$ cat config.mk
export PLATFORM = ihp-sg13g2
export DESIGN_NAME = vga_timing_rx
export DESIGN_NICKNAME = d
export VERILOG_FILES = /design/src/rtl/vga_timing_rx.sv
export SDC_FILE = /design/constraint.sdc
export NUM_CORES = 1
export LEC_CHECK = 0
export ABC_AREA = 1
export BUFFER_PORTS_ARGS = -buffer_cell sg13g2_buf_1
export CAP_MARGIN = 10
export CELL_PAD_IN_SITES_DETAIL_PLACEMENT = 1
export CELL_PAD_IN_SITES_GLOBAL_PLACEMENT = 2
export CORE_ASPECT_RATIO = 0.8
export CORE_UTILIZATION = 30
export DETAILED_ROUTE_END_ITERATION = 6
export PLACE_DENSITY_LB_ADDON = 0.1
export SLEW_MARGIN = 25
export SYNTH_ARGS = -nofsm -noshare
export SYNTH_HDL_FRONTEND = slang
export SYNTH_SLANG_ARGS = --single-unit
$ cat constraint.sdc
create_clock -name iClk -period 4.84 [get_ports iClk]
set_input_delay 0.726 -clock iClk [delete_from_list [all_inputs] [get_ports iClk]]
set_output_delay 0.726 -clock iClk [all_outputs]
set_load 0.005 [all_outputs]
$ cat src/rtl/vga_timing_rx.sv
// Receive-side VGA timing recovery: measures HSYNC period and lines per frame,
// regenerates pixel coordinates and tracks lock on the incoming timing.
module vga_timing_rx #(
  parameter bit HSYNC_POL  = 1'b0,
  parameter bit VSYNC_POL  = 1'b0,
  parameter int LOCK_COUNT = 4
) (
  input  logic        iClk,
  input  logic        iRst_n,
  input  logic        iHSync,
  input  logic        iVSync,
  output logic [15:0] oX,
  output logic [15:0] oY,
  output logic [15:0] oLineLen,
  output logic [15:0] oFrameLines,
  output logic        oNewLine,
  output logic        oNewFrame,
  output logic        oLocked,
  output logic        oError
);

  typedef enum logic [1:0] {HUNT = 2'd0, TRACK = 2'd1, LOCKED = 2'd2} RxState;

  localparam logic [3:0] LockTarget = 4'(LOCK_COUNT - 1);

  RxState      stateQ, stateD;
  logic [3:0]  matchQ, matchD;
  logic [1:0]  lockVsQ, lockVsD;
  logic        errorD;
  logic [2:0]  hPipe, vPipe;
  logic        hEdge, vEdge;
  logic [15:0] xInc, yInc, newLen, newFrame;
  logic        lenEq, frameEq, syncLost;

  // Syncs are normalised to active-high, so reset value 0 is the inactive level.
  always_ff @(posedge iClk or negedge iRst_n) begin
    if (!iRst_n) begin
      hPipe <= '0;
      vPipe <= '0;
    end else begin
      hPipe <= {hPipe[1:0], iHSync == HSYNC_POL};
      vPipe <= {vPipe[1:0], iVSync == VSYNC_POL};
    end
  end

  assign hEdge    = hPipe[1] & ~hPipe[2];
  assign vEdge    = vPipe[1] & ~vPipe[2];
  assign xInc     = (oX == 16'hFFFF) ? oX : oX + 16'd1;
  assign yInc     = (oY == 16'hFFFF) ? oY : oY + 16'd1;
  assign newLen   = oX + 16'd1;
  assign newFrame = oY + 16'd1;
  assign lenEq    = (newLen == oLineLen);
  assign frameEq  = (newFrame == oFrameLines);
  assign syncLost = (oX == 16'hFFFF) && !hEdge;

  // lockVsQ counts VSYNC edges seen in LOCKED; frame checks start once a full
  // locked frame (two edges) has been measured.
  always_comb begin
    stateD  = stateQ;
    matchD  = matchQ;
    lockVsD = lockVsQ;
    errorD  = 1'b0;
    case (stateQ)
      HUNT: begin
        if (hEdge) begin
          stateD = TRACK;
          matchD = '0;
        end
      end
      TRACK: begin
        if (hEdge) begin
          if (lenEq) begin
            matchD = matchQ + 4'd1;
            if (matchD == LockTarget) begin
              stateD  = LOCKED;
              lockVsD = '0;
            end
          end else begin
            matchD = '0;
          end
        end
      end
      LOCKED: begin
        if ((hEdge && !lenEq) || (vEdge && lockVsQ == 2'd2 && !frameEq)) begin
          errorD = 1'b1;
          stateD = TRACK;
          matchD = '0;
        end else if (vEdge && lockVsQ != 2'd2) begin
          lockVsD = lockVsQ + 2'd1;
        end
      end
      default: begin
        stateD = HUNT;
        matchD = '0;
      end
    endcase
    if (syncLost) begin
      stateD = HUNT;
      matchD = '0;
      errorD = 1'b0;
    end
  end

  // The first line after HUNT has no valid start point, so its length is dropped.
  always_ff @(posedge iClk or negedge iRst_n) begin
    if (!iRst_n) begin
      stateQ      <= HUNT;
      matchQ      <= '0;
      lockVsQ     <= '0;
      oX          <= '0;
      oY          <= '0;
      oLineLen    <= '0;
      oFrameLines <= '0;
      oNewLine    <= 1'b0;
      oNewFrame   <= 1'b0;
      oLocked     <= 1'b0;
      oError      <= 1'b0;
    end else begin
      stateQ    <= stateD;
      matchQ    <= matchD;
      lockVsQ   <= lockVsD;
      oNewLine  <= hEdge;
      oNewFrame <= vEdge;
      oLocked   <= (stateD == LOCKED);
      oError    <= errorD;
      oX        <= hEdge ? 16'd0 : xInc;
      if (hEdge && stateQ != HUNT)
        oLineLen <= newLen;
      if (vEdge) begin
        oY          <= '0;
        oFrameLines <= newFrame;
      end else if (hEdge) begin
        oY <= yInc;
      end
    end
  end

endmodule
Word level (Yosys, flattened, before mapping)
Index checks and enable logic that the tools add are counted.

operators by class
  bitwise gates (word level) = 6
  reductions and logical operators = 17
  muxes and demuxes = 27
  add/subtract/negate cells = 4
  eq/ne operators = 20

operators with widths
  cell                                                              number
  16-bit 2-to-1 mux                                                 5
  16-bit by 1-bit adder with 16-bit output (second input constant)  2
  16-bit == test                                                    2
  16-bit == test (second input constant)                            2
  2-bit 2-to-1 mux                                                  11
  4-bit 2-to-1 mux                                                  5
  2-bit != test (second input constant)                             8
  4-bit case mux with 3 select lines                                1
  3-bit != test (second input constant)                             3
  2-bit == test (second input constant)                             3
  1-bit logical AND                                                 6
  2-bit case mux with 3 select lines                                1
  6-bit AND reduction                                               1
  2-bit nonzero test                                                3
  4-bit by 1-bit adder with 4-bit output (second input constant)    1
  4-bit by 2-bit == test with 1-bit output (second input constant)  1
  1-bit inverter                                                    4
  2-bit case mux with 2 select lines                                1
  1-bit logical NOT                                                 3
  1-bit 2-to-1 mux                                                  3
  3-bit AND reduction                                               1
  2-bit by 1-bit adder with 2-bit output (second input constant)    1
  1-bit AND                                                         2
  2-bit by 1-bit == test with 1-bit output (second input constant)  1
  other kinds (3)                                                   3

word-level totals
  word-level logic and storage cells = 87
  register bits = 82
  output and inout bits = 68

Longest topological paths before layout
Gate-level depths: netlist of the first run.

  depth after elaboration = 9
  depth in mapped cells = 25
  depth with buffers taken out = 23

Least setup slack after synthesis of the first run
OpenSTA, ideal clock, no wires.

  path type = register -> register
  from = reg oX[0]
  to = reg matchQ[1]
  slack = 2873 ps
  library setup time = 119 ps
  required time = 4721 ps
  cell stages (with the launch flop) = 20
  arrival time = 1848 ps
  cells stage by stage = dfrbpq_1 -> buf_8 -> nand3_1 -> nor3_2 -> nand4_1 -> nor3_2 -> nand4_1 -> nor2_2 -> nand3_1 -> buf_4 -> nand3_1 -> nand2_2 -> nand3_1 -> buf_4 -> nand2_2 -> nand3_1 -> buf_4 -> nand2_2 -> nand2_1 -> nand2_1

on the way
  word-level cells in the longest chain between the ends = 7
  elaborated cells between the ends (all ways) = 15
  classes of those cells = add/sub: 1; eq/ne: 5; mux: 4; reduce/logical: 5

RTL lines
  element                                   line  RTL
  from (decl)                               12    output logic [15:0] oX,
  from (signal assigned)                    126   oX <= hEdge ? 16'd0 : xInc;
  16-bit by 1-bit adder with 16-bit output  50    assign newLen = oX + 16'd1;
  16-bit == test                            52    assign lenEq = (newLen == oLineLen);
  1-bit logical NOT                         84    if ((hEdge && !lenEq) || (vEdge && lockVsQ == 2'd2 && !frameEq)) begin
  1-bit logical AND                         84
  1-bit logical OR                          84
  3-bit != test (no source line)            -
  3-bit AND reduction (no source line)      -
  to (signal assigned)                      120   matchQ <= matchD;
  to (decl)                                 27    logic [3:0] matchQ, matchD;

Several ways; a longest one is shown, not always the timed one. The select of a mux whose other input is x is not followed.
A chain may end at the register's enable or synchronous reset.

Final worst setup path of the first run
  from = reg oX[0]
  to = reg matchQ[2]

The elaborated chain is that of the path after synthesis.

==> run_results.csv, run 1 <==
group,metric,value,unit
cts,clk_transition_reported_paths,0.03,ns
cts,clk_path_buf_depth,2,
route,wirelength,16.01,mm
hold_path,hold_path_class,"reg2reg",
synthesis,synth_top_area_cell,"dfrbpq_1",
synthesis,yosysTopAreaCellShare,0.5163,
global_routing,grt_pass1_wl,25.74,mm
route,viasPerCell,5.709,
pwr,ir_drop,1.725,mV
timing,fin_skew,0.002953,ns
synthesis,avgSynthCellArea,14.98,µm²
synthesis,synth_cells,513,
cts,hold_buffers,0,
cts,cts_tree,"built",
worst_setup_path,worstSetupPathType,"reg2reg",
route,vias,3568,
pwr,finalPower,0.001924,W
timing,totalNegativeSetupSlack,0,ns
route,routedWlPerCell,25.61,µm
worst_setup_path,max_stage_delay,0.28,ns
synthesis,ys_types,24,
global_routing,grt_pass1_vias,3890,
timing,finalMaxSlewViolations,0,
worst_setup_path,worstSetupStartpointType,"register",
cts,ctsResizeCount,0,
cts,postCtsSetupRepairBufs,0,
timing,hold_violations,0,
timing,period_needed,2.557,ns
placement,io_buffers,71,
cts,cts_htree_levels,4,
timing,rsz0062_at_grt,"false",
pwr,power_leakage,986.5,nW
floorplanning,nWellTaps,0,
flow_run,maxCapViolations,0,
floorplanning,initial_core_util,0.3078,
floorplanning,coreArea,0.02497,mm²
timing,finalSetupViolCount,0,
cts,cts_sinks,81,
synthesis,synth_nets,517,
worst_setup_path,cp-end-kind,"register",
run_status,status,"finished, violations left",
synthesis,synth_seq_cells,81,
synthesis,yosysWarnings,1,
global_routing,grt_use_total,0.05954,
worst_setup_path,crit_required,5.02,ns
worst_setup_path,cp_slowest_cell,"nand4_1",
global_routing,grt_overflow,0,
timing,relSlewSlack,0.8915,
route,drt_iter0_markers,130,
timing,fmax,0.3910,GHz
worst_setup_path,cp_max_fo,8,
run_status,violations,"max-fanout violations",
timing,fin_crit_sh,0.5284,
timing,fanout_violations,1,
placement,dp_hpwl,12.74,mm
worst_setup_path,crit_buf_inv,0,
synthesis,synth_area_leaders,"dfrbpq_1 52%, nand2_1 10%, a21oi_1 6.0%",
synthesis,synth_area,0.007686,mm²
floorplanning,rows,37,
final_layout,drive_gt1_frac,0.05440,
timing,worstMarginPinSlew,0.2721,ns
floorplanning,die_w,214.0,µm
worst_setup_path,cp_top_family,"simple AND/OR/NAND/NOR gates",
placement,routabilityCongestion,0.4575,
route,drc,0,
route,drt-pass1-iter-count,4,
pwr,power_density,213.6,mW/mm²
cts,numCtsBuffers,17,
final_layout,n_antenna_cell,0,
cts,insertion_delay,0.30,ns
global_routing,antenna_found_initial,0,
floorplanning,dieHeight,178.2,µm
cts,cts_root_buf,"buf_8",
worst_setup_path,path_cells,"nand3_1 -> nor3_2 -> nand4_1 -> nor3_2 -> nand4_1 -> nand2_1 -> nand2b_1 -> nand2_1 -> nand3_1 -> nor2b_1 -> nand3_1 -> nand2_2 -> nand3_1 -> nand2_2 -> nand2_1 -> nand2_1",
final_layout,nNetsFinal,616,
route,drt.antenna.violating_nets,0,
worst_setup_path,cp.arrival,2.74,ns
final_layout,fillers,1801,
floorplanning,dieArea,0.03812,mm²
global_routing,grt_start_max_net_pins,17,
floorplanning,io_pins,72,
synthesis,synth_seq_area_share,0.5163,
final_layout,syn2layout_area_growth,17.21,%
[routing by layer]
metal	up-vias	routed length (µm)	global-route usage
Metal3	4	7981	0.1070
Metal1	1930	-	-
Metal5	-	0	0
Metal2	1634	8019	0.1333
Metal4	0	6	0
[final timing paths]
path | start | to | slack, ns | cells past startpoint
worst max-delay path | oX[0]$_DFFE_PN0P_ | matchQ[2]$_DFFE_PN0P_ | 2.28 | 16
worst min-delay path | hPipe[0]$_DFF_PN0_ | hPipe[1]$_DFF_PN0_ | 0.19 | 0
worst max register to register | oX[0]$_DFFE_PN0P_ | matchQ[2]$_DFFE_PN0P_ | 2.28 | 16
worst min register to register | hPipe[0]$_DFF_PN0_ | hPipe[1]$_DFF_PN0_ | 0.19 | 0
max in group asynchronous | iRst_n | oFrameLines[0]$_DFFE_PN0P_ | 3.34 | 4
min in group asynchronous | iRst_n | oLineLen[13]$_DFFE_PN0P_ | 0.73 | 1
[kinds of logic (layout without fill, tap and decap cells)]
logic type | count (synthesis) | in the layout | synth area share
mux | 1 | 1 | 0.002361
flops | 81 | 81 | 0.5163
xor+xnor | 26 | 26 | 0.04910
buf+inv | 75 | 187 | 0.06964
compound gates | 69 | 69 | 0.08144
simple gates | 261 | 261 | 0.2812
[cells in the mapped netlist]
cell type and count:
a21oi_1 51, buf_1 11, buf_2 2, buf_4 5
buf_8 3, dfrbpq_1 81, inv_1 54, mux2_1 1
nand2_1 108, nand2_2 10, nand2b_1 13, nand2b_2 1
nand3_1 46, nand3b_1 1, nand4_1 8, nor2_1 51
nor2_2 1, nor2b_1 7, nor3_1 9, nor3_2 5
nor4_1 1, o21ai_1 18, xnor2_1 18, xor2_1 8
[cells in the final DEF, fill, tap and decap left out]
cell	count
a21oi_1	51
nand3_1	46
buf_16	16
nand2b_1	13
nor3_2	5
xor2_1	8
nor2_2	1
dfrbpq_1	81
nand2_2	10
buf_8	1
buf_1	101
nor3_1	9
nand4_1	8
inv_1	69
nand2_1	108
xnor2_1	18
nor2b_1	7
nor2_1	51
nand2b_2	1
nand3b_1	1
o21ai_1	18
mux2_1	1
nor4_1	1
[area by class of cell]
class / count / area (µm²) / area share
inverters: 54 / 293.9 / 0.03263
multi-input cells: 357 / 3182 / 0.3533
flip-flops and latches: 81 / 3968 / 0.4405
clock buffers: 17 / 749.3 / 0.08318
repair buffers: 101 / 733.0 / 0.08137
clock inverters: 15 / 81.65 / 0.009063
[metrics by stage]
step	cell area, µm²	std cells	utilization	setup WS (ns)	hold slack, ns
3_5_place_dp	8178	593	0.3274	2.223	0.1848
3_3_place_gp	8178	593	0.3274	2.280	0.1847
4_1_cts	9009	625	0.3607	2.210	0.1906
5_1_grt	9009	625	0.3607	1.913	0.1893
6_report	9009	625	0.3607	2.283	0.1917
2_1_floorplan	7686	513	-	2.873	0.1836
[state kept, by name, indices dropped and copies added (netlist names)]
register and flops:
matchQ 4, oLineLen 16, oX 16, lockVsQ 2
oError 1, vPipe 3, oLocked 1, oY 16
oNewLine 1, hPipe 3, oFrameLines 16, oNewFrame 1
stateQ 1
[worst register-to-register path: stages (launching register included)]
cell	delay (ns)
dfrbpq_1	0.27
nand3_1	0.21
nor3_2	0.13
nand4_1	0.21
nor3_2	0.16
nand4_1	0.28
nand2_1	0.14
nand2b_1	0.08
nand2_1	0.06
nand3_1	0.09
nor2b_1	0.08
nand3_1	0.24
nand2_2	0.07
nand3_1	0.22
nand2_2	0.10
nand2_1	0.07
nand2_1	0.04
[report_power, final]
part | switching [W] | internal, W
Clock | 0.000231 | 0.000504
Sequential | 0.0000373 | 0.000978
Combinational | 0.000101 | 0.0000719
No activity file was read; power rests on OpenSTA's default activity.
==> run 2: changes to the inputs <==
- clock period: 4.84 -> 2.3 ns (I/O delays scaled with it)
==> run 2 against run 1 <==
Sequential power grew 110%. Hold slack lost 0.044 ns. Non-clock buffer count up 35. Fmax up 16%. The flow still finishes with violations (max-fanout violations).
==> run_results.csv, run 2 (synthesis gave the netlist of run 1 again) <==
group,metric,value,unit
route,drt_iter0_markers,125,
run_status,status,"finished, violations left",
flow_run,maxCapViolations,0,
timing,finalMaxSlewViolations,0,
route,routedWlPerCell,25.24,µm
floorplanning,coreArea,0.02497,mm²
floorplanning,nWellTaps,0,
cts,cts_tree,"built",
final_layout,instances_no_fill,660,
pwr,switching_share,0.1950,
timing,fmax,0.4551,GHz
timing,hold_violations,0,
timing,fin_crit_sh,0.9553,
hold_path,min_path_cells,2,
cts,numCtsBuffers,17,
pwr,p_comb_frac,0.097,
cts,insertion_delay,0.30,ns
timing,rsz0062_at_grt,"true",
hold_path,hold_path_class,"in2reg",
floorplanning,dieHeight,178.2,µm
worst_setup_path,cp-end-kind,"register",
timing,worstMarginPinSlew,0.3572,ns
worst_setup_path,rrSetupSlack,0.10,ns
pwr,pwr-share-clk,0.380,
worst_setup_path,cp.arrival,2.38,ns
global_routing,grt_use_total,0.06034,
placement,dp_hpwl,12.85,mm
run_status,violations,"max-fanout violations",
floorplanning,io_pins,72,
placement,io_buffers,71,
worst_setup_path,r2r_cells,18,
pwr,p_int,0.003291,W
worst_setup_path,worstSetupStartpointType,"register",
placement,placed_area,0.008306,mm²
worst_setup_path,r2r_start,"oX[1]$_DFFE_PN0P_",
floorplanning,initial_core_util,0.3078,
route,drc,0,
final_layout,layout_commonest_cell,"buf_1",
route,wl_metal4,78,µm
worst_setup_path,cp_max_fo,6,
timing,hold_slack,0.1477,ns
final_layout,final_cell_mix,"126 x buf_1, 95 x nand2_1, 78 x dfrbpq_1",
route,viasPerCell,5.612,
worst_setup_path,reg2reg_to,"matchQ[1]$_DFFE_PN0P_",
timing,period_needed,2.197,ns
cts,clk_transition_reported_paths,0.03,ns
floorplanning,rows,37,
pwr,power_leakage,962.4,nW
pwr,power_frac_seq,0.523,
floorplanning,die_w,214.0,µm
timing,finalSetupViolCount,0,
global_routing,grt_pass1_wl,26.01,mm
hold_path,min_from,"iHSync",
route,wirelength,16.66,mm
final_layout,multi_input_comb_area,0.003259,mm²
route,wl_metal3,7.889,mm
worst_setup_path,worstSetupPathType,"reg2reg",
hold_path,hold_end,"hPipe[0]$_DFF_PN0_",
pwr,power_density,435.8,mW/mm²
worst_setup_path,crit_required,2.48,ns
pwr,p_sw,0.0007972,W
final_layout,fillers,1806,
placement,routabilityCongestion,0.4583,
placement,dp.cells,610,
route,wl_metal2,8.692,mm
final_layout,drive_gt1_frac,0.09848,
final_layout,final_area,0.009382,mm²
global_routing,grt_overflow,0,
global_routing,grt_start_max_net_pins,17,
global_routing,grt_pass1_vias,4051,
final_layout,postLayoutCoreUtil,0.3757,
final_layout,syn2layout_area_growth,22.07,%
global_routing,antenna_found_initial,0,
final_layout,nNetsFinal,651,
cts,clk_path_buf_depth,2,
route,drt-pass1-iter-count,4,
route,drt.antenna.violating_nets,0,
cts,cts_sinks,81,
final_layout,n_antenna_cell,0,
timing,relSlewSlack,0.8575,
floorplanning,dieArea,0.03812,mm²
cts,cts_htree_levels,4,
timing,fin_skew,0.005841,ns
final_layout,seq_area,0.003974,mm²
pwr,ir_drop,3.936,mV
cts,hold_buffers,0,
timing,fanout_violations,1,
cts,cts_root_buf,"buf_8",
timing,totalNegativeSetupSlack,0,ns
route,vias,3704,
[run 2: changes by cell type in the layout (fill, tap and decap cells not counted), moves of 3 or more]
cell      change
buf_1        +25
buf_2         +8
nor3_2        +3
dfrbpq_2      +3
nor3_1        -3
nand2_1      -13
nand2_2      +13
dfrbpq_1      -3
[run 2: worst max path at each step]
| stage | cells after the start | end | from | slack, ns |
|---|---|---|---|---|
| global route | 18 | matchQ[1]$_DFFE_PN0P_ | oX[1]$_DFFE_PN0P_ | -0.13 |
| finish | 18 | matchQ[1]$_DFFE_PN0P_ | oX[1]$_DFFE_PN0P_ | 0.10 |
| global placement | 15 | matchQ[1]$_DFFE_PN0P_ | oX[2]$_DFFE_PN0P_ | 0.1 |
| floorplan | 19 | matchQ[1]$_DFFE_PN0P_ | oX[0]$_DFFE_PN0P_ | 0.33 |
| CTS | 18 | matchQ[2]$_DFFE_PN0P_ | oX[1]$_DFFE_PN0P_ | 0.04 |
| detailed placement | 18 | matchQ[3]$_DFFE_PN0P_ | oX[1]$_DFFE_PN0P_ | 0.06 |
[run 2: layout make-up]
type	count	share of cell area
clock buffers	17	0.07987
inverters	54	0.03133
flip-flops and latches	81	0.4235
repair buffers	136	0.1093
multi-input cells	357	0.3473
clock inverters	15	0.008702
[run 2: critical path: stages (launching register included)]
cell and delay, ns:
dfrbpq_2 0.20, nand3_1 0.12, nor3_2 0.15, nand4_1 0.21
nor3_2 0.19, nand4_1 0.14, buf_2 0.13, buf_8 0.08
nand2_2 0.04, nand3_1 0.07, nand2_1 0.06, nor2b_2 0.11
nand3_1 0.12, nand2_2 0.06, nand3_1 0.08, buf_2 0.13
nand2_2 0.08, nand2_2 0.07, nand2_2 0.03
[run 2: power groups by stage]
| stage | Combinational [W] | Sequential, W | Clock [W] |
|---|---|---|---|
| final | 0.000396 | 0.00214 | 0.00156 |
| after global routing | 0.000462 | 0.00215 | 0.00165 |
| after CTS | 0.000400 | 0.00214 | 0.00159 |
| after detailed placement | 0.000397 | 0.00216 | 0 |
| after global placement | 0.000395 | 0.00215 | 0 |
| after floorplan | 0.000246 | 0.00214 | 0 |
[run 2: layer usage]
metal,GRT usage,vias up,share of wire
Metal1,-,1998,-
Metal2,0.1394,1689,0.52
Metal3,0.1051,17,0.47
Metal4,0,0,0.0047
Metal5,0,-,0
[run 2: stage by stage]
stage	setup slack (ns)	power, W
6_report	0.1029	0.004089
5_1_grt	-0.1350	0.004264
4_1_cts	0.03639	0.004126
3_5_place_dp	0.06338	0.002553
3_3_place_gp	0.09798	0.002547
2_1_floorplan	0.3330	0.002384
[run 2: what timing repair did]
| action | CTS | global route |
|---|---|---|
| setup buffers | 0 | 18 |
| endpoints found under the setup margin | 0 | 9 |
| gates resized for setup | 0 | 27 |
==> run 3: changes to the inputs <==
- CTS_BUF_LIST: unset -> sg13g2_buf_4 sg13g2_buf_8
==> run 3 against run 2 <==
The run still ends with max-fanout violations unresolved. Die area stayed put. Non-clock buffer count is 1 lower. Via count down 0.13%. Critical path depth unchanged. Core utilization is 1.4 points lower. First-iteration DRC count down 11%. Routed wire length hardly changed. Worst setup slack got worse by 0.042 ns. Critical path type unchanged. Critical endpoint unchanged.
==> run_results.csv, run 3 (synthesis gave the netlist of run 1 again) <==
group,metric,value,unit
pwr,ir_drop,3.927,mV
placement,io_buffers,71,
cts,cts_root_buf,"buf_8",
global_routing,grt_overflow,0,
pwr,p_comb_frac,0.113,
timing,hold_slack,0.1946,ns
route,routedWlPerCell,25.27,µm
cts,clk_path_buf_depth,2,
worst_setup_path,max_stage_delay,0.22,ns
final_layout,final_cell_mix,"125 x buf_1, 94 x nand2_1, 78 x dfrbpq_1",
run_status,violations,"max-fanout violations",
route,vias,3699,
timing,finalSetupViolCount,0,
worst_setup_path,crit_required,2.42,ns
cts,clk_transition_reported_paths,0.03,ns
global_routing,antenna_found_initial,0,
worst_setup_path,cp-end-kind,"register",
cts,cts_tree,"built",
timing,fin_skew,0.005377,ns
final_layout,nNetsFinal,650,
run_status,status,"finished, violations left",
pwr,power_density,387.1,mW/mm²
route,drt.antenna.violating_nets,0,
worst_setup_path,cp_max_fo,6,
global_routing,grt_start_max_net_pins,17,
final_layout,layout_commonest_cell,"buf_1",
placement,routabilityCongestion,0.4583,
floorplanning,io_pins,72,
pwr,power_frac_seq,0.611,
timing,setup_slack,0.06098,ns
final_layout,final_area,0.009034,mm²
global_routing,grt_pass1_wl,26.04,mm
timing,rsz0062_at_grt,"true",
timing,worstMarginPinSlew,0.3540,ns
worst_setup_path,cp_slowest_cell,"nand4_1",
route,drt-pass1-iter-count,4,
timing,fmax,0.4466,GHz
timing,finalMaxSlewViolations,0,
final_layout,n_antenna_cell,0,
route,viasPerCell,5.613,
timing,hold_violations,0,
pwr,switching_share,0.2031,
floorplanning,die_w,214.0,µm
timing,period_needed,2.239,ns
global_routing,grt_pass1_vias,4050,
pwr,power_leakage,972.7,nW
floorplanning,coreArea,0.02497,mm²
worst_setup_path,cp_top_family,"simple AND/OR/NAND/NOR gates",
worst_setup_path,rrSetupSlack,0.06,ns
route,drc,0,
timing,relSlewSlack,0.8588,
placement,placed_area,0.008306,mm²
global_routing,grt_use_total,0.06032,
route,drt_iter0_markers,111,
pwr,p_int,0.002786,W
timing,fanout_violations,1,
final_layout,syn2layout_area_growth,17.54,%
pwr,finalPower,0.003497,W
floorplanning,dieHeight,178.2,µm
worst_setup_path,path_cells,"nand3_1 -> nor3_2 -> nand4_1 -> nor3_2 -> nand4_1 -> buf_2 -> nor2_2 -> nand3_1 -> buf_2 -> nand3_1 -> nand2_2 -> nand3_1 -> nand2_2 -> nand3_1 -> buf_2 -> nand2_2 -> nand2_2 -> nand2_2",
cts,cts_htree_levels,4,
flow_run,maxCapViolations,0,
worst_setup_path,crit_buf_inv,3,
pwr,p_sw,0.0007103,W
cts,insertion_delay,0.23,ns
timing,totalNegativeSetupSlack,0,ns
pwr,pwr-share-clk,0.276,
floorplanning,nWellTaps,0,
route,wirelength,16.65,mm
worst_setup_path,worstSetupStartpointType,"register",
placement,pre_cts_slack,0.06338,ns
floorplanning,initial_core_util,0.3078,
cts,numCtsBuffers,17,
cts,cts_sinks,81,
floorplanning,dieArea,0.03812,mm²
timing,fin_crit_sh,0.9735,
final_layout,drive_gt1_frac,0.1017,
worst_setup_path,cp.arrival,2.36,ns
placement,dp_hpwl,12.85,mm
worst_setup_path,worstSetupPathType,"reg2reg",
floorplanning,rows,37,
hold_path,hold_path_class,"reg2reg",
-- run 3: changes by cell type in the layout (fill, tap and decap cells not counted), sizes merged --
cell / delta
buf: -1
-- run 3: path summary, 6_finish.rpt --
check,start,endpoint,depth (start not counted)
max,oX[1]$_DFFE_PN0P_,matchQ[1]$_DFFE_PN0P_,18
min,hPipe[0]$_DFF_PN0_,hPipe[1]$_DFF_PN0_,0
max reg2reg,oX[1]$_DFFE_PN0P_,matchQ[1]$_DFFE_PN0P_,18
min reg2reg,hPipe[0]$_DFF_PN0_,hPipe[1]$_DFF_PN0_,0
max in group asynchronous,iRst_n,oY[0]$_DFFE_PN0P_,3
min in group asynchronous,iRst_n,oLineLen[12]$_DFFE_PN0P_,1
-- run 3: per-stage QoR --
step,util,instances
6_report,0.3617,659
3_3_place_gp,0.3326,610
5_1_grt,0.3617,659
2_1_floorplan,-,513
4_1_cts,0.3519,642
3_5_place_dp,0.3326,610
-- run 3: layout make-up --
class	count	area, µm²
clock inverter	15	81.65
timing repair buffer	135	1018
multi-input combinational	357	3266
fill	1835	15940
inverter	54	293.9
clock buffer	17	401.0
sequential	81	3974
-- run 3: power groups by stage --
stage	Clock, W	Sequential [W]	Combinational, W
5_1_grt	0.00106	0.00215	0.000460
6_report	0.000966	0.00214	0.000394
4_1_cts	0.000994	0.00214	0.000400
2_1_floorplan	0	0.00214	0.000246
3_5_place_dp	0	0.00216	0.000397
3_3_place_gp	0	0.00215	0.000395
-- run 3: repair_timing --
action | in CTS | in global routing
resized for setup | 0 | 29
setup buffers | 0 | 17
hold buffers | 0 | 0
hold endpoints to repair | 0 | 0
endpoints found under the setup margin | 0 | 11
-- run 3: metal layers --
metal / wire length, µm / vias to the layer above / part of all wire / track usage
Metal5: 0 / - / 0 / 0
Metal4: 23 / 0 / 0.0014 / 0
Metal3: 7921 / 6 / 0.48 / 0.1047
Metal2: 8710 / 1693 / 0.52 / 0.1398
Metal1: - / 2000 / - / -
